This run uses the IHP SG13G2 PDK with a modified .lib file. The gates' delay, capacitance and power values were changed, so the results differ from those of the original IHP SG13G2. The other PDK files (.lef, .gds, wire RC) are unchanged.

[src/rtl/chronos_fetch.sv]
// IF stage: owns the PC and fetches from a 1-cycle synchronous imem (issue N, if_valid from N+2; 1 instr/cycle steady).
// Backpressure: id_stall freezes IF/ID, one skid entry catches the in-flight response, then issue stops until skid drains.
module chronos_fetch #(
    parameter int              XLEN     = 32,
    parameter logic [XLEN-1:0] RESET_PC = '0
) (
    input  logic            clk,
    input  logic            rst,
    output logic [XLEN-3:0] inst_addr,
    output logic            inst_req,
    input  logic [31:0]     inst,
    input  logic            pred_taken,
    input  logic [XLEN-1:0] pred_target,
    input  logic            redirect_valid,
    input  logic [XLEN-1:0] redirect_pc,
    input  logic            id_stall,
    output logic            if_valid,
    output logic [XLEN-1:0] if_pc,
    output logic [31:0]     if_inst,
    output logic            if_pred_taken,
    output logic [XLEN-1:0] if_pred_target
);

    localparam logic [XLEN-1:0] ALIGN_MASK = ~XLEN'(3);

    logic [XLEN-1:0] pc_q;
    logic [XLEN-1:0] pc_d;

    logic            req_valid;
    logic [XLEN-1:0] req_pc;
    logic            req_pt;
    logic [XLEN-1:0] req_tgt;

    logic            skid_valid;
    logic [XLEN-1:0] skid_pc;
    logic [31:0]     skid_inst;
    logic            skid_pt;
    logic [XLEN-1:0] skid_tgt;

    logic issue;
    logic resp_to_if;
    logic resp_to_skid;
    logic skid_drain;

    // Issue is blocked whenever the response could have nowhere to go.
    always_comb begin
        issue        = !skid_valid && !(id_stall && req_valid);
        inst_req     = issue && !rst;
        inst_addr    = pc_q[XLEN-1:2];
        skid_drain   = skid_valid && !id_stall;
        resp_to_if   = req_valid && !skid_valid && (!if_valid || !id_stall);
        resp_to_skid = req_valid && !resp_to_if;
    end

    always_comb begin
        pc_d = pc_q;
        if (redirect_valid) begin
            pc_d = redirect_pc & ALIGN_MASK;
        end else if (!issue) begin
            pc_d = pc_q;
        end else if (pred_taken) begin
            pc_d = pred_target & ALIGN_MASK;
        end else begin
            pc_d = pc_q + XLEN'(4);
        end
    end

    always_ff @(posedge clk or posedge rst) begin
        if (rst) begin
            pc_q      <= RESET_PC & ALIGN_MASK;
            req_valid <= 1'b0;
            req_pc    <= '0;
            req_pt    <= 1'b0;
            req_tgt   <= '0;
        end else begin
            pc_q      <= pc_d;
            req_valid <= issue && !redirect_valid;
            if (issue) begin
                req_pc  <= pc_q;
                req_pt  <= pred_taken;
                req_tgt <= pred_target;
            end
        end
    end

    always_ff @(posedge clk or posedge rst) begin
        if (rst) begin
            skid_valid <= 1'b0;
            skid_pc    <= '0;
            skid_inst  <= '0;
            skid_pt    <= 1'b0;
            skid_tgt   <= '0;
        end else if (redirect_valid) begin
            skid_valid <= 1'b0;
        end else if (skid_drain) begin
            skid_valid <= 1'b0;
        end else if (resp_to_skid) begin
            skid_valid <= 1'b1;
            skid_pc    <= req_pc;
            skid_inst  <= inst;
            skid_pt    <= req_pt;
            skid_tgt   <= req_tgt;
        end
    end

    // Skid content is older than any response, so it drains first.
    always_ff @(posedge clk or posedge rst) begin
        if (rst) begin
            if_valid       <= 1'b0;
            if_pc          <= '0;
            if_inst        <= '0;
            if_pred_taken  <= 1'b0;
            if_pred_target <= '0;
        end else if (redirect_valid) begin
            if_valid <= 1'b0;
        end else if (skid_drain) begin
            if_valid       <= 1'b1;
            if_pc          <= skid_pc;
            if_inst        <= skid_inst;
            if_pred_taken  <= skid_pt;
            if_pred_target <= skid_tgt;
        end else if (resp_to_if) begin
            if_valid       <= 1'b1;
            if_pc          <= req_pc;
            if_inst        <= inst;
            if_pred_taken  <= req_pt;
            if_pred_target <= req_tgt;
        end else if (!id_stall) begin
            if_valid <= 1'b0;
        end
    end

endmodule
[config.mk]
export PLATFORM = ihp-sg13g2
export DESIGN_NAME = chronos_fetch
export DESIGN_NICKNAME = d
export VERILOG_FILES = /design/src/rtl/chronos_fetch.sv
export SDC_FILE = /design/constraint.sdc
export NUM_CORES = 1
export LEC_CHECK = 0
export BUFFER_PORTS_ARGS = -buffer_cell sg13g2_buf_2
export CAP_MARGIN = 30
export CORE_ASPECT_RATIO = 1.4
export CORE_MARGIN = 20
export CORE_UTILIZATION = 56
export DETAILED_ROUTE_END_ITERATION = 8
export HOLD_SLACK_MARGIN = 0.1
export LIB_FILES = /design/modified/sg13g2_stdcell_typ_1p20V_25C.lib
export PLACE_DENSITY = 0.82
export RECOVER_POWER = 25
export SLEW_MARGIN = 20
export SYNTH_ARGS = -nofsm -noshare
export SYNTH_HDL_FRONTEND = slang
export SYNTH_SLANG_ARGS = --single-unit
[constraint.sdc]
create_clock -name clk -period 16.2 [get_ports clk]
set_input_delay 3.24 -clock clk [delete_from_list [all_inputs] [get_ports clk]]
set_output_delay 3.24 -clock clk [all_outputs]
set_load 0.01 [all_outputs]
[ihp-sg13g2_excerpts/config.mk]
# From ihp-sg13g2/config.mk (excerpt)
# A value set with ?= is a default, which the design's own settings replace.
export DONT_USE_CELLS += \
sg13g2_lgcp_1 \
sg13g2_sighold \
sg13g2_slgcp_1 \
sg13g2_dfrbp_2
export CORE_MARGIN ?= 17.5
export PLACE_DENSITY ?= 0.65
export MIN_ROUTING_LAYER    ?= Metal2
export MAX_ROUTING_LAYER    ?= Metal5
[ihp-sg13g2_excerpts/tech.lef]
# From ihp-sg13g2/lef/sg13g2_tech.lef (excerpt)
LAYER Metal2
  TYPE ROUTING ;
  DIRECTION VERTICAL ;
  PITCH 0.48 ;
  WIDTH 0.20 ;
END Metal2
LAYER Metal3
  TYPE ROUTING ;
  DIRECTION HORIZONTAL ;
  PITCH 0.42 ;
  WIDTH 0.20 ;
END Metal3
LAYER Metal4
  TYPE ROUTING ;
  DIRECTION VERTICAL ;
  PITCH 0.48 ;
  WIDTH 0.20 ;
END Metal4
LAYER Metal5
  TYPE ROUTING ;
  DIRECTION HORIZONTAL ;
  PITCH 0.42 ;
  WIDTH 0.20 ;
END Metal5
# From ihp-sg13g2/lef/sg13g2_stdcell.lef (excerpt)
SITE CoreSite
  CLASS CORE ;
  SIZE 0.48 BY 3.78 ;
END CoreSite
[ihp-sg13g2_excerpts/setRC.tcl]
# From ihp-sg13g2/setRC.tcl (excerpt)
# Resistance in kohm and capacitance in pF, per um of wire. Final timing uses extracted values instead.
set_layer_rc -layer Metal2 -resistance 2.53519E-03 -capacitance 1.69121E-04
set_layer_rc -layer Metal3 -resistance 1.54329E-03 -capacitance 1.82832E-04
set_layer_rc -layer Metal4 -resistance 6.31424E-04 -capacitance 1.66454E-04
set_layer_rc -layer Metal5 -resistance 6.84051E-04 -capacitance 8.57431E-05
set_wire_rc -signal -resistance 2.07259E-03 -capacitance 1.73072E-04
set_wire_rc -clock -resistance 2.48603E-03 -capacitance 1.44812E-04
[ihp-sg13g2_excerpts/modified/cells.lib]
/* Modified .lib (not the original IHP SG13G2 values) */
/* Excerpt of the modified library that the flow read. It holds, for a selection of cell families,
   the type with the most total area after synthesis of the first run. It also covers part of the
   worst setup path after layout of the first run. Delay tables are given for some arcs of that
   path, cut to the rows and columns near its slews and loads. Of an arc's conditions, only those
   that set its delay on the path are kept. Further tables are examples, with their first few index
   points only. Everything else is left out. */
/* /design/modified/sg13g2_stdcell_typ_1p20V_25C.lib (modified) */
library (sg13g2_stdcell_typ_1p20V_25C) {
  delay_model : table_lookup;
  capacitive_load_unit (1,pf);
  leakage_power_unit : "1pW";
  time_unit : "1ns";
  voltage_unit : "1V";
  nom_voltage : 1.2;
  power_lut_template (POWER_7x7ds1) {
    variable_1 : input_transition_time;
    variable_2 : total_output_net_capacitance;
  }
  lu_table_template (TIMING_DELAY_7x7ds1) {
    variable_1 : input_net_transition;
    variable_2 : total_output_net_capacitance;
  }
  power_lut_template (passive_POWER_7x1ds1) {
    variable_1 : input_transition_time;
  }
  cell (sg13g2_a21o_1) {
    area : 12.7008;
    pin (X) {
      direction : "output";
      function : "((A1*A2)+B1)";
      timing () {
        related_pin : "A1";
        timing_sense : positive_unate;
        timing_type : combinational;
        when : "!B1";
        cell_rise (TIMING_DELAY_7x7ds1) {
          index_1 ("0.0966, 0.174");
          index_2 ("0.039, 0.0648, 0.108");
          values ( \
            "0.208306, 0.273095, 0.381023", \
            "0.232229, 0.297023, 0.405133" \
          );
        }
      }
    }
    pin (A1) {
      direction : "input";
      capacitance : 0.00296216;
      rise_capacitance : 0.00295388;
      fall_capacitance : 0.00297046;
    }
    pin (A2) {
      direction : "input";
      capacitance : 0.00306;
      rise_capacitance : 0.00310802;
      fall_capacitance : 0.00301198;
    }
    pin (B1) {
      direction : "input";
      capacitance : 0.00286848;
      rise_capacitance : 0.0029386;
      fall_capacitance : 0.00279837;
    }
  }
  cell (sg13g2_a21oi_1) {
    area : 9.072;
    cell_leakage_power : 45.7908;
    pin (Y) {
      direction : "output";
      function : "!((A1*A2)+B1)";
      internal_power () {
        related_pin : "B1";
        rise_power (POWER_7x7ds1) {
          index_1 ("0.0186, 0.0966");
          index_2 ("0.001, 0.0234, 0.039");
          values ( \
            "0.00280007, 0.00335874, 0.00330721", \
            "0.00272585, 0.00304801, 0.00310798" \
          );
        }
      }
    }
    pin (A1) {
      direction : "input";
      capacitance : 0.00328517;
      rise_capacitance : 0.00325465;
      fall_capacitance : 0.00331569;
    }
    pin (A2) {
      direction : "input";
      capacitance : 0.00332394;
      rise_capacitance : 0.00337444;
      fall_capacitance : 0.00327344;
    }
    pin (B1) {
      direction : "input";
      capacitance : 0.00313734;
      rise_capacitance : 0.00321419;
      fall_capacitance : 0.00306049;
    }
  }
  cell (sg13g2_and2_1) {
    area : 9.072;
    cell_leakage_power : 92.1987;
    pin (X) {
      direction : "output";
      function : "(A*B)";
      timing () {
        related_pin : "A";
        timing_sense : positive_unate;
        timing_type : combinational;
        cell_rise (TIMING_DELAY_7x7ds1) {
          index_1 ("0.0186, 0.0966");
          index_2 ("0.001, 0.0234");
          values ( \
            "0.078231, 0.159397", \
            "0.116215, 0.198529" \
          );
        }
      }
    }
    pin (A) {
      direction : "input";
      capacitance : 0.00322905;
      rise_capacitance : 0.00323135;
      fall_capacitance : 0.00322674;
    }
    pin (B) {
      direction : "input";
      capacitance : 0.00322087;
      rise_capacitance : 0.00328866;
      fall_capacitance : 0.00315308;
    }
  }
  cell (sg13g2_buf_1) {
    area : 7.2576;
    cell_leakage_power : 73.9124;
    pin (X) {
      direction : "output";
      function : "A";
      timing () {
        related_pin : "A";
        timing_sense : positive_unate;
        timing_type : combinational;
        cell_rise (TIMING_DELAY_7x7ds1) {
          index_1 ("0.0186, 0.0966, 0.174");
          index_2 ("0.0234, 0.039");
          values ( \
            "0.122234, 0.168424", \
            "0.158182, 0.204448", \
            "0.181026, 0.227204" \
          );
        }
      }
    }
    pin (A) {
      direction : "input";
      capacitance : 0.00303294;
      rise_capacitance : 0.00307226;
      fall_capacitance : 0.00299363;
    }
  }
  cell (sg13g2_buf_2) {
    area : 9.072;
    pin (X) {
      direction : "output";
      function : "A";
      timing () {
        related_pin : "A";
        timing_sense : positive_unate;
        timing_type : combinational;
        cell_fall (TIMING_DELAY_7x7ds1) {
          index_1 ("0.0186, 0.0966, 0.174");
          index_2 ("0.001, 0.0468, 0.078");
          values ( \
            "0.0647106, 0.129922, 0.167168", \
            "0.103168, 0.169758, 0.207094", \
            "0.128453, 0.197061, 0.23456" \
          );
        }
      }
    }
    pin (A) {
      direction : "input";
      capacitance : 0.00350981;
      rise_capacitance : 0.00356842;
      fall_capacitance : 0.0034512;
    }
  }
  cell (sg13g2_dfrbpq_1) {
    area : 48.9888;
    cell_leakage_power : 352.256;
    pin (Q) {
      direction : "output";
      function : "IQ";
      timing () {
        related_pin : "CLK";
        timing_sense : non_unate;
        timing_type : rising_edge;
        cell_rise (TIMING_DELAY_7x7ds1) {
          index_1 ("0.0186, 0.0966, 0.174");
          index_2 ("0.001, 0.0234, 0.039");
          values ( \
            "0.179759, 0.254789, 0.304603", \
            "0.222965, 0.298657, 0.348604", \
            "0.252485, 0.328037, 0.377972" \
          );
        }
      }
    }
    pin (CLK) {
      direction : "input";
      capacitance : 0.00332362;
      rise_capacitance : 0.00356322;
      fall_capacitance : 0.00304408;
      internal_power () {
        rise_power (passive_POWER_7x1ds1) {
          index_1 ("0.0186, 0.0966, 0.174");
          values ( \
            "0.0170121, 0.0164172, 0.0164578" \
          );
        }
      }
    }
    pin (D) {
      direction : "input";
      capacitance : 0.00170354;
      rise_capacitance : 0.00169144;
      fall_capacitance : 0.00171566;
    }
    pin (RESET_B) {
      direction : "input";
      capacitance : 0.00610399;
      rise_capacitance : 0.00611591;
      fall_capacitance : 0.00609406;
    }
    ff (IQ,IQN) {
      clear : "RESET_B'";
      clocked_on : "CLK";
      next_state : "D";
    }
  }
  cell (sg13g2_inv_1) {
    area : 5.4432;
    cell_leakage_power : 49.1425;
    pin (Y) {
      direction : "output";
      function : "!(A)";
      timing () {
        related_pin : "A";
        timing_sense : negative_unate;
        timing_type : combinational;
        cell_rise (TIMING_DELAY_7x7ds1) {
          index_1 ("0.0186, 0.0966, 0.174");
          index_2 ("0.001, 0.0234, 0.039");
          values ( \
            "0.0337261, 0.139231, 0.210145", \
            "0.0653268, 0.208902, 0.282641", \
            "0.0811133, 0.264089, 0.346429" \
          );
        }
      }
    }
    pin (A) {
      direction : "input";
      capacitance : 0.00389973;
      rise_capacitance : 0.00397011;
      fall_capacitance : 0.00382937;
    }
  }
  cell (sg13g2_mux2_1) {
    area : 18.144;
    cell_leakage_power : 88.682;
    pin (X) {
      direction : "output";
      function : "(!S*A0)+(S*A1)";
      timing () {
        related_pin : "A0";
        timing_sense : positive_unate;
        timing_type : combinational;
        cell_rise (TIMING_DELAY_7x7ds1) {
          index_1 ("0.0186, 0.0966");
          index_2 ("0.001, 0.0234");
          values ( \
            "0.105757, 0.200291", \
            "0.153296, 0.248276" \
          );
        }
      }
      internal_power () {
        related_pin : "S";
        rise_power (POWER_7x7ds1) {
          index_1 ("0.0186, 0.0966, 0.174");
          index_2 ("0.001, 0.0234");
          values ( \
            "0.0121629, 0.0126729", \
            "0.0120405, 0.0125246", \
            "0.0119987, 0.0123879" \
          );
        }
      }
    }
    pin (A0) {
      direction : "input";
      capacitance : 0.00339227;
      rise_capacitance : 0.00344407;
      fall_capacitance : 0.00334046;
    }
    pin (A1) {
      direction : "input";
      capacitance : 0.00351922;
      rise_capacitance : 0.00357082;
      fall_capacitance : 0.00346763;
    }
    pin (S) {
      direction : "input";
      capacitance : 0.00616138;
      rise_capacitance : 0.00621784;
      fall_capacitance : 0.00610492;
    }
  }
  cell (sg13g2_nand2_1) {
    area : 7.2576;
    cell_leakage_power : 40.6228;
    pin (Y) {
      direction : "output";
      function : "!(A*B)";
      timing () {
        related_pin : "A";
        timing_sense : negative_unate;
        timing_type : combinational;
        cell_rise (TIMING_DELAY_7x7ds1) {
          index_1 ("0.0186, 0.0966");
          index_2 ("0.001, 0.0234, 0.039");
          values ( \
            "0.0295334, 0.112918, 0.169125", \
            "0.0568173, 0.168367, 0.226578" \
          );
        }
      }
    }
    pin (A) {
      direction : "input";
      capacitance : 0.00300137;
      rise_capacitance : 0.00304475;
      fall_capacitance : 0.00295799;
    }
    pin (B) {
      direction : "input";
      capacitance : 0.00309724;
      rise_capacitance : 0.00321987;
      fall_capacitance : 0.00297461;
    }
  }
  cell (sg13g2_nor2_1) {
    area : 7.2576;
    cell_leakage_power : 32.3402;
    pin (Y) {
      direction : "output";
      function : "!(A+B)";
      timing () {
        related_pin : "B";
        timing_sense : negative_unate;
        timing_type : combinational;
        cell_fall (TIMING_DELAY_7x7ds1) {
          index_1 ("0.0966, 0.174, 0.3294, 0.6408");
          index_2 ("0.001, 0.0234, 0.039");
          values ( \
            "0.0406047, 0.112594, 0.14776", \
            "0.051271, 0.144908, 0.186297", \
            "0.064737, 0.193225, 0.246568", \
            "0.0820843, 0.263938, 0.336591" \
          );
        }
      }
    }
    pin (A) {
      direction : "input";
      capacitance : 0.0035576;
      rise_capacitance : 0.00352425;
      fall_capacitance : 0.00359094;
    }
    pin (B) {
      direction : "input";
      capacitance : 0.0034153;
      rise_capacitance : 0.00350154;
      fall_capacitance : 0.00332905;
    }
  }
  cell (sg13g2_o21ai_1) {
    area : 9.072;
    cell_leakage_power : 88.648;
    pin (Y) {
      direction : "output";
      function : "!((A1+A2)*B1)";
      timing () {
        related_pin : "A1";
        timing_sense : negative_unate;
        timing_type : combinational;
        cell_rise (TIMING_DELAY_7x7ds1) {
          index_1 ("0.0186, 0.0966");
          index_2 ("0.001, 0.0234");
          values ( \
            "0.0775361, 0.259407", \
            "0.110604, 0.296997" \
          );
        }
      }
    }
    pin (A1) {
      direction : "input";
      capacitance : 0.00455159;
      rise_capacitance : 0.00467664;
      fall_capacitance : 0.00442654;
    }
    pin (A2) {
      direction : "input";
      capacitance : 0.00450981;
      rise_capacitance : 0.00476218;
      fall_capacitance : 0.00425744;
    }
    pin (B1) {
      direction : "input";
      capacitance : 0.004333;
      rise_capacitance : 0.00445449;
      fall_capacitance : 0.00421151;
    }
  }
  cell (sg13g2_or4_1) {
    area : 14.5152;
    cell_leakage_power : 98.0461;
    pin (X) {
      direction : "output";
      function : "(A+B+C+D)";
      timing () {
        related_pin : "A";
        timing_sense : positive_unate;
        timing_type : combinational;
        cell_rise (TIMING_DELAY_7x7ds1) {
          index_1 ("0.0186, 0.0966, 0.174");
          index_2 ("0.001, 0.0234");
          values ( \
            "0.0641725, 0.130331", \
            "0.105098, 0.171112", \
            "0.133379, 0.200566" \
          );
        }
      }
    }
    pin (A) {
      direction : "input";
      capacitance : 0.00289839;
      rise_capacitance : 0.00291314;
      fall_capacitance : 0.00288364;
    }
    pin (B) {
      direction : "input";
      capacitance : 0.00279681;
      rise_capacitance : 0.00283612;
      fall_capacitance : 0.00275751;
    }
    pin (C) {
      direction : "input";
      capacitance : 0.00276012;
      rise_capacitance : 0.00281721;
      fall_capacitance : 0.00270303;
    }
    pin (D) {
      direction : "input";
      capacitance : 0.00266816;
      rise_capacitance : 0.00278496;
      fall_capacitance : 0.00255137;
    }
  }
  cell (sg13g2_tielo) {
    area : 7.2576;
    cell_leakage_power : 21.9822;
    pin (L_LO) {
      direction : "output";
      function : "0";
    }
  }
  cell (sg13g2_xnor2_1) {
    area : 14.5152;
    cell_leakage_power : 111.017;
    pin (Y) {
      direction : "output";
      function : "!(A^B)";
      timing () {
        related_pin : "A";
        timing_sense : non_unate;
        timing_type : combinational;
        cell_rise (TIMING_DELAY_7x7ds1) {
          index_1 ("0.0186, 0.0966");
          index_2 ("0.001, 0.0234, 0.039");
          values ( \
            "0.0647314, 0.221834, 0.328853", \
            "0.097506, 0.260114, 0.367566" \
          );
        }
      }
    }
    pin (A) {
      direction : "input";
      capacitance : 0.00697102;
      rise_capacitance : 0.00701218;
      fall_capacitance : 0.00692986;
    }
    pin (B) {
      direction : "input";
      capacitance : 0.0063095;
      rise_capacitance : 0.00633592;
      fall_capacitance : 0.00628309;
    }
  }
}
# results with the modified .lib
======== Yosys cells after proc, flatten, opt, wreduce, memory -nomap -nowiden ========
Cells that the tools add are included.
word-level totals
  bits of input ports ..................... 101
  bits in registers ....................... 294
operators by class
  add/sub/neg operators ................... 1
  reductions and logical operators ........ 21
  equality and inequality tests ........... 1
  muxes and demuxes ....................... 18
  bitwise logic cells ..................... 2
operator list
  operator               count
  $mux 32                9
  $add 32x3->32 const B  1
  $mux 1                 9
  $logic_and 1x1->1      8
  $logic_not 1->1        7
  $ne 4x2->1 const B     1
  $reduce_bool 2->1      2
  $reduce_and 3->1       1
  $reduce_bool 3->1      1
  $not 1->1              2
  $reduce_and 2->1       1
  $logic_or 1x1->1       1

======== Depth between registers and ports, before layout ========
Gate-level depths: netlist of the first run.
  depth after elaboration ................. 8
  mapped depth ............................ 9
  gate-level depth less buffers ........... 5

======== Worst setup path after synthesis of the first run ========
No wires, ideal clock.
  kind .................................... input port to output port
  start point ............................. in id_stall
  end point ............................... out inst_req
  stages .................................. 5
  setup slack ............................. 8.999 ns
  data arrival time ....................... 3.961 ns
  buffers on the path ..................... 3
  data required time ...................... 12.960 ns
  path through ............................ a21o_1 -> buf_2 -> buf_1 -> buf_1 -> nor2_1
between the ends
  longest elaborated chain between the ends .. 4
RTL lines
  item               line  text
  from (decl)        16    input logic id_stall,
  $logic_and 1x1->1  47    issue = !skid_valid && !(id_stall && req_valid);
  $logic_not 1->1    47
  $logic_and 1x1->1  47
  $logic_and 1x1->1  48    inst_req = issue && !rst;
  to (decl)          10    output logic inst_req,
No other way between the ends.

======== Worst setup path in the final report of the first run ========
Same ends and word-level chain as after synthesis.

======== Cells and area after synthesis of the first run, for the excerpt's cell types ========
cells by type
  library cell      count  total area (µm²)
  dfrbpq_1          286    14010.8
  mux2_1            144    2612.7
  a21oi_1           220    1995.8
  and2_1            99     898.1
  nor2_1            110    798.3
  o21ai_1           60     544.3
  buf_1             53     384.7
  nand2_1           43     312.1
  buf_2             24     217.7
  inv_1             26     141.5
  a21o_1            7      88.9
  or4_1             6      87.1
  xnor2_1           1      14.5
  tielo             1      7.3
  other types (19)  121    1416.4
  all cells         1201   23530.3

======== Slew, load and delay along the final worst setup path of the first run ========
Extracted parasitics: loads include the wires, and delays are computed at the effective capacitance, not at the whole load.
start of the path
  kind .................................... input port to output port
  arrival at the input port ............... 3.2400 ns
arcs
  library cell  arc      edges         wire delay to the input (ns)  slew at the input (ns)  output load (pF)  cell delay (ns)
  buf_1         A -> X   rise -> rise  0.0007                        0.0013                  0.0264            0.1229
  a21o_1        A1 -> X  rise -> rise  0.0002                        0.1200                  0.0591            0.2654
  nor2_1        B -> Y   rise -> fall  0.0012                        0.2211                  0.0045            0.0716
  buf_2         A -> X   fall -> fall  0.0000                        0.0511                  0.0134            0.0985
at the end point
  data arrival time ....................... 3.8006 ns
  data required time ...................... 12.9600 ns
  setup slack ............................. 9.1594 ns

# results with the modified .lib
==> flow_summary.yaml, run 1 <==
sta:
  worst_pin_slew_ps: 534
  slew_violations: 0
  hold_violations: 0
  slew_headroom_pct: 78.7
  max_freq_ghz: 0.142
  drv_fanout: 0
  finalSetupViolCount: 0
  clock_skew_ps: 6.76
  finalCriticalPeriod_ps: 7040
  rsz0062_at_grt: "no"
  min_period_over_period_pct: 43.5
  tns_ps: 0
cells_and_area:
  diodes: 0
  drive_above_1_share_pct: 11.2
  syn_to_final_growth_pct: 17.9
  fin_util_pct: 67.4
  layout.nets: 1646
  fill_cells: 1882
logic_synthesis:
  yosysWarnings: 1
  yosysSeqAreaShare_pct: 59.5
  synth_most_common_cell: "dfrbpq_1"
  syn_area_sq_mm: 0.0235
  synthTopCellsByArea: "dfrbpq_1 60%, mux2_1 11%, a21oi_1 8.5%"
  syn_inst: 1201
  synth_top_area_share_pct: 59.5
  synth_ff_type: "dfrbpq_1"
  postSynthRegisterBits: 286
  postSynthAreaPerCell_sq_um: 19.6
  synth_cell_types: 33
  yosys-top-cells-count: "286 x dfrbpq_1, 220 x a21oi_1, 144 x mux2_1"
  yosysTopAreaCell: "dfrbpq_1"
detailed_routing:
  via_count: 10100
  routed_wl_um: 50300
  firstDrtPassIters: 5
  ant_nets: 0
  routed_via_density: 6.54
  drc: 0
  initialDrtViolationCount: 664
  wl_per_cell_um: 32.5
setup_path:
  cp.arrival_ps: 3800
  crit_required_ps: 12960
  start_kind: "input port"
  critPathCaptureType: "primary output"
  path_class: "input port to primary output"
  max_stage_delay_ps: 270
  path_max_fanout: 8
  crit_chain: "buf_1, a21o_1, nor2_1, buf_2"
  cp_slowest_cell: "a21o_1"
pwr:
  seqPwrFrac_pct: 67.4
  peakVddDrop_mv: 2.59
  pwr-share-clk_pct: 23.4
  switchingPower_uw: 437
  p_int_mw: 2.33
  powerDensity_mw_per_mm2: 99.8
  leakage_nw: 483
  p_comb_share_pct: 9.2
  swShare_pct: 15.8
clock_tree:
  htree_levels: 3
  cts_tree: "built"
  clock_sinks: 286
  postCtsSetupBuffers: 0
  clockRootBuffer: "buf_8"
  cts_resized: 0
  insertion_delay_ps: 370
  clock_path_buffers: 3
  clkTransAtPathRegs_ps: 30
  cts_buffers: 45
  holdBufCountCts: 0
global_routing:
  grt_max_degree: 9
  grt.total_usage_pct: 10.8
  grt_antenna_before_repair: 0
  grt-ovfl-total: 0
  grt_pass1_vias: 10100
  grt_pass1_wl_um: 75000
die:
  core_area_sq_mm: 0.0412
  tap_cells: 0
  placementRows: 63
  dieArea_sq_mm: 0.0603
  die_w_um: 213
  io_pins: 230
  die_h_um: 283
  start_util_pct: 57.2
place:
  portBuffers: 225
  gp_congestion: 0.561
  dp_hpwl_um: 39200
flow_run:
  cap_violations: 0
worst_hold_path:
  min_path_type: "flip-flop to flip-flop"
status:
  status: "finished clean"
==> stage by stage <==
| stage | cells | instance area [sq um] | setup slack [ps] | power, mW | hold WS [ps] |
|---|---|---|---|---|---|
| 3_3_place_gp | 1498 | 25900 | 9220 | 2.13 | 322 |
| 3_5_place_dp | 1498 | 25900 | 9210 | 2.14 | 324 |
| 4_1_cts | 1548 | 27900 | 9210 | 2.79 | 335 |
| 2_1_floorplan | 1202 | 23500 | 3040 | 2.08 | 329 |
| 5_1_grt | 1548 | 27700 | 9120 | 2.83 | 342 |
| 6_report | 1548 | 27700 | 9160 | 2.77 | 332 |
==> critical path, delay by kind of cell <==
| kind | cells | cell delay (ps) |
|---|---|---|
| AO/OA/AOI/OAI | 1 | 270 |
| buffers and inverters | 2 | 220 |
| AND/OR/NAND/NOR | 1 | 70 |
==> sequential cells by signal, summed over array words and instances (netlist names) <==
name / count
if_inst: 32
if_pc: 30
if_pred_taken: 1
if_pred_target: 32
if_valid: 1
pc_q: 30
req_pc: 30
req_pt: 1
req_tgt: 32
req_valid: 1
skid_inst: 32
skid_pc: 30
skid_pt: 1
skid_tgt: 32
skid_valid: 1
==> per-layer routing <==
| layer | wire length, um | vias up | track usage (%) |
|---|---|---|---|
| Metal5 | 7 | - | 0 |
| Metal3 | 20800 | 337 | 15.5 |
| Metal2 | 26800 | 4696 | 28.7 |
| Metal1 | - | 5096 | - |
| Metal4 | 2670 | 2 | 0.566 |
==> placed cells by master, fill, tap and decap left out, types with 2 or more instances in the layout <==
master and instances:
and3_1 3, or4_1 6, a22oi_1 18, nor2_1 110
buf_1 269, nand2b_1 7, nor2b_1 8, tielo 2
nand2_1 43, buf_8 9, and2_1 99, and4_2 2
mux2_1 144, and4_1 5, nand3_1 15, a221oi_1 11
nand3b_1 3, buf_2 120, o21ai_1 60, buf_16 40
dfrbpq_1 286, nand4_1 6, or2_1 5, a21o_1 7
a21oi_1 220, nor3_1 14, inv_1 27, nor4_1 4
==> cell families after synthesis <==
| logic type | synth area share, % |
|---|---|
| flops | 59.5 |
| xor+xnor | 0.0617 |
| other cells | 0.0308 |
| mux | 11.1 |
| buf+inv | 4.33 |
| compound gates | 12.7 |
| simple gates | 12.2 |
==> path summary, 6_finish.rpt <==
check	start	endpoint	slack, ps	depth (start not counted)
worst max register to register	skid_valid	skid_inst[10]	13970	7
max in group asynchronous	rst	req_pc[10]	11030	8
worst max-delay path	id_stall	inst_req	9160	4
min in group asynchronous	rst	skid_inst[8]	3440	2
worst min-delay path	if_inst[22]	if_inst[22]	330	2
worst min register to register	if_inst[22]	if_inst[22]	330	2
==> area by class of cell <==
cell class                      count  area (sq um)  area share, %
Clock buffer                       49          2030           7.31
Multi-Input combinational cell    794          8490           30.6
Inverter                           27           147          0.530
Clock inverter                      1          7.26         0.0262
Tie cell                            2          14.5         0.0523
Timing Repair Buffer              389          3040           11.0
Sequential cell                   286         14000           50.5
==> power groups by stage <==
stage | clock network, mW | logic [mW] | registers [mW]
4_1_cts | 0.650 | 0.269 | 1.87
3_3_place_gp | 0 | 0.260 | 1.87
5_1_grt | 0.675 | 0.278 | 1.88
6_report | 0.648 | 0.254 | 1.87
3_5_place_dp | 0 | 0.266 | 1.88
2_1_floorplan | 0 | 0.154 | 1.93
No activity file was read; power rests on OpenSTA's default activity.
==> run 2, diff against run 1 <==
==> constraint.sdc (replaced) <==
create_clock -name clk -period 6.6 [get_ports clk]
set_input_delay 1.32 -clock clk [delete_from_list [all_inputs] [get_ports clk]]
set_output_delay 1.32 -clock clk [all_outputs]
set_load 0.01 [all_outputs]
# results with the modified .lib
==> run 2 against run 1 <==
Setup slack got worse by 5900 ps. Total power grew 150%. Clock power grew 150%. Sequential power increased by 140%. Sequential cell count stayed put.
==> flow_summary.yaml, run 2 (same netlist as run 1, synthesis figures left out) <==
die:
  die_h_um: 283
  core_area_sq_mm: 0.0412
  start_util_pct: 57.2
  placementRows: 63
  die_w_um: 213
  tap_cells: 0
  dieArea_sq_mm: 0.0603
  io_pins: 230
clock_tree:
  clkTransAtPathRegs_ps: 30
  cts_tree: "built"
  insertion_delay_ps: 370
  clockRootBuffer: "buf_8"
  clock_sinks: 286
  cts_resized: 0
  postCtsSetupBuffers: 0
  clock_path_buffers: 3
  htree_levels: 3
  cts_buffers: 45
  holdBufCountCts: 0
cells_and_area:
  fin_area_sq_mm: 0.0278
  seq_area_sq_mm: 0.0140
  final_cells: 1547
  multi_input_area_sq_mm: 0.00849
  fin_util_pct: 67.7
  diodes: 0
  layout.nets: 1645
  layout_commonest_cell: "dfrbpq_1"
  syn_to_final_growth_pct: 18.3
  fill_cells: 1847
  drive_above_1_share_pct: 15.2
  mostFrequentLayoutCells: "286 x dfrbpq_1, 220 x a21oi_1, 208 x buf_1, 180 x buf_2, 144 x mux2_1"
worst_hold_path:
  hp-start: "if_pred_target[11]"
  hold_end: "if_pred_target[11]"
  min_path_type: "flip-flop to flip-flop"
  min_path_cells: 2
global_routing:
  grt_pass1_wl_um: 75500
  grt_pass1_vias: 10300
  grt_antenna_before_repair: 0
  grt_max_degree: 9
  grt-ovfl-total: 0
  grt.total_usage_pct: 10.9
setup_path:
  r2r_end: "skid_pc[26]"
  critPathCaptureType: "flip-flop"
  crit_required_ps: 6810
  ff2ff_path_depth: 8
  path_max_fanout: 7
  path_class: "input port to flip-flop"
  reg2reg_from: "skid_valid"
  cp.arrival_ps: 3540
  start_kind: "input port"
  r2r_setup_slack_ps: 4210
detailed_routing:
  initialDrtViolationCount: 702
  firstDrtPassIters: 5
  routed_via_density: 6.59
  drc: 0
  ant_nets: 0
  routed_wl_um: 50200
  via_count: 10200
  wl_per_cell_um: 32.4
pwr:
  p_int_mw: 5.74
  p_comb_share_pct: 9.4
  powerDensity_mw_per_mm2: 244
  seqPwrFrac_pct: 67.3
  peakVddDrop_mv: 2.24
  switchingPower_mw: 1.07
  leakage_nw: 485
  pwr-share-clk_pct: 23.3
  swShare_pct: 15.7
sta:
  max_freq_ghz: 0.301
  slew_violations: 0
  min_period_over_period_pct: 50.4
  slew_headroom_pct: 81.7
  worst_pin_slew_ps: 460
  rsz0062_at_grt: "no"
  finalCriticalPeriod_ps: 3320
  drv_fanout: 0
  tns_ps: 0
  clock_skew_ps: 20.2
  hold_violations: 0
  holdWs_ps: 331
  finalSetupViolCount: 0
place:
  gp_congestion: 0.565
  portBuffers: 225
  dp_cells: 1497
  dpl_cell_area_sq_mm: 0.0259
  dp_hpwl_um: 39200
flow_run:
  cap_violations: 0
status:
  status: "finished clean"
==> run 2: stage by stage <==
step | total power [mW] | setup slack, ps
finish | 6.81 | 3280
global route | 6.96 | 3190
CTS | 6.84 | 3380
detailed placement | 5.26 | 3010
global placement | 5.23 | 3080
floorplan | 5.03 | 168
==> run 2: worst max-delay path by stage <==
stage	start	endpoint	slack (ps)	depth (start not counted)
floorplan	rst	if_inst[0]	170	1
global placement	redirect_valid	skid_pc[25]	3080	9
detailed placement	redirect_valid	skid_pc[26]	3010	9
CTS	redirect_valid	skid_pc[26]	3380	9
global route	redirect_valid	if_inst[30]	3190	12
finish	redirect_valid	skid_pc[26]	3280	9
==> run 2: final cells by class <==
cell class	count	area share, %
timing repair buffer	388	11.3
tie	2	0.0521
clock inverter	1	0.0261
multi-input combinational	794	30.5
inverter	27	0.534
clock buffer	49	7.28
sequential	286	50.3
==> run 2: power groups by stage <==
stage	registers, mW	logic [mW]	clock network [mW]
3_3_place_gp	4.59	0.637	0
2_1_floorplan	4.65	0.378	0
4_1_cts	4.58	0.658	1.60
3_5_place_dp	4.61	0.649	0
5_1_grt	4.61	0.698	1.66
6_report	4.58	0.639	1.59
==> run 2: per-layer routing <==
layer | GRT usage [%] | routed length (um)
Metal2 | 28.1 | 26400
Metal4 | 0.450 | 2270
Metal3 | 16.2 | 21500
Metal5 | 0 | 41
==> run 2: worst max-delay path: stages <==
cell	delay (ps)
buf_1	170
nor2b_1	150
nand3_1	440
buf_1	280
buf_1	240
buf_1	220
buf_1	240
buf_1	240
mux2_1	250
==> run 3, diff against run 2 <==
==> constraint.sdc (replaced) <==
create_clock -name clk -period 3.1 [get_ports clk]
set_input_delay 0.62 -clock clk [delete_from_list [all_inputs] [get_ports clk]]
set_output_delay 0.62 -clock clk [all_outputs]
set_load 0.01 [all_outputs]
# results with the modified .lib
==> run 3 against run 2 <==
Die area unchanged. Combinational power increased by 120%. Register-to-register slack got worse by 3200 ps. Clock power increased by 110%. Non-clock buffer count increased by 18. Sequential share of layout area decreased by 0.44 points. Total power increased by 110%. Global-route usage increased by 0.25 points. Clock skew decreased by 16 ps. First-iteration DRC count increased by 6.4%. Worst hold slack improved by 6.4 ps.
==> flow_summary.yaml, run 3 (same netlist as run 1, synthesis figures left out) <==
status:
  status: "finished clean"
clock_tree:
  cts_buffers: 45
  postCtsSetupBuffers: 0
  clock_sinks: 286
  clkTransAtPathRegs_ps: 30
  htree_levels: 3
  holdBufCountCts: 0
  insertion_delay_ps: 360
  cts_tree: "built"
  clockRootBuffer: "buf_8"
  cts_resized: 0
  clock_path_buffers: 3
cells_and_area:
  layout.nets: 1663
  diodes: 0
  syn_to_final_growth_pct: 19.4
  mostFrequentLayoutCells: "286 x dfrbpq_1, 225 x buf_2, 220 x a21oi_1, 178 x buf_1, 144 x mux2_1"
  layout_commonest_cell: "dfrbpq_1"
  fin_util_pct: 68.3
  drive_above_1_share_pct: 18.1
  fill_cells: 1843
die:
  core_area_sq_mm: 0.0412
  io_pins: 230
  die_w_um: 213
  die_h_um: 283
  start_util_pct: 57.2
  dieArea_sq_mm: 0.0603
  placementRows: 63
  tap_cells: 0
global_routing:
  grt_pass1_vias: 10600
  grt-ovfl-total: 0
  grt_antenna_before_repair: 0
  grt_pass1_wl_um: 77000
  grt_max_degree: 9
  grt.total_usage_pct: 11.1
detailed_routing:
  wl_per_cell_um: 32.7
  via_count: 10300
  routed_wl_um: 51200
  routed_via_density: 6.58
  initialDrtViolationCount: 747
  firstDrtPassIters: 5
  drc: 0
  ant_nets: 0
sta:
  finalCriticalPeriod_ps: 2160
  worst_pin_slew_ps: 545
  slew_headroom_pct: 78.3
  finalSetupViolCount: 0
  rsz0062_at_grt: "no"
  clock_skew_ps: 4.47
  slew_violations: 0
  drv_fanout: 0
  min_period_over_period_pct: 69.6
  tns_ps: 0
  max_freq_ghz: 0.464
  hold_violations: 0
setup_path:
  path_class: "input port to flip-flop"
  ff2ff_path_depth: 6
  start_kind: "input port"
  crit_required_ps: 3310
  critPathCaptureType: "flip-flop"
  cp.arrival_ps: 2370
  reg2reg_from: "pc_q[3]"
  r2r_end: "pc_q[24]"
  r2r_setup_slack_ps: 1060
  path_max_fanout: 8
pwr:
  leakage_nw: 482
  power_mw: 14.5
  powerDensity_mw_per_mm2: 518
  peakVddDrop_mv: 8.62
worst_hold_path:
  hp-start: "if_pc[4]"
  min_path_type: "flip-flop to flip-flop"
  hold_end: "if_pc[4]"
  min_path_cells: 2
flow_run:
  cap_violations: 0
place:
  gp_congestion: 0.559
  dp_hpwl_um: 40200
  portBuffers: 225
==> run 3: changes by cell type in the layout (fill, tap and decap cells not counted) <==
cell	delta
buf_2	+45
buf_4	+2
buf_1	-30
buf_8	+1
==> run 3: metal layers <==
layer / wire, um / global-route usage [%] / up-vias
Metal5: 0 / 0 / -
Metal4: 2680 / 0.610 / 0
Metal3: 21100 / 16.0 / 313
Metal2: 27400 / 29.3 / 4854
Metal1: - / - / 5126
==> run 3: cell type report <==
| class | count | area, sq um | share of cell area, % |
|---|---|---|---|
| Sequential cell | 286 | 14000 | 49.9 |
| Clock inverter | 1 | 7.26 | 0.0258 |
| Multi-Input combinational cell | 794 | 8490 | 30.2 |
| Tie cell | 2 | 14.5 | 0.0517 |
| Inverter | 27 | 149 | 0.530 |
| Clock buffer | 49 | 2030 | 7.22 |
| Timing Repair Buffer | 406 | 3390 | 12.1 |
==> run 3: report_power, final <==
part | switching, mW | internal (mW)
Sequential | 0.396 | 9.36
Clock | 1.27 | 2.12
Combinational | 0.641 | 0.756
==> run 3: worst max-delay path by stage <==
stage | slack (ps) | from | depth (start not counted) | to
after detailed placement | 690 | redirect_valid | 7 | skid_tgt[15]
final | 940 | redirect_valid | 7 | skid_pc[11]
after global placement | 670 | redirect_valid | 7 | skid_tgt[15]
after CTS | 1060 | redirect_valid | 7 | skid_pc[11]
after global routing | 890 | redirect_valid | 7 | skid_tgt[15]
after floorplan | 970 | rst | 1 | if_inst[0]
==> run 3: metrics by stage <==
stage | worst slack, ps | std cells | hold slack (ps) | area [sq um]
2_1_floorplan | 968 | 1202 | 329 | 23600
3_3_place_gp | 669 | 1515 | 322 | 26100
3_5_place_dp | 692 | 1515 | 324 | 26100
4_1_cts | 1060 | 1565 | 336 | 28100
5_1_grt | 889 | 1565 | 345 | 28100
6_report | 943 | 1565 | 338 | 28100
==> run 3: worst max-delay path, stage by stage <==
cell and delay, ps:
buf_1 190, buf_1 210, nor2b_1 120, nand3_1 370, buf_1 270, buf_1 290, mux2_1 290
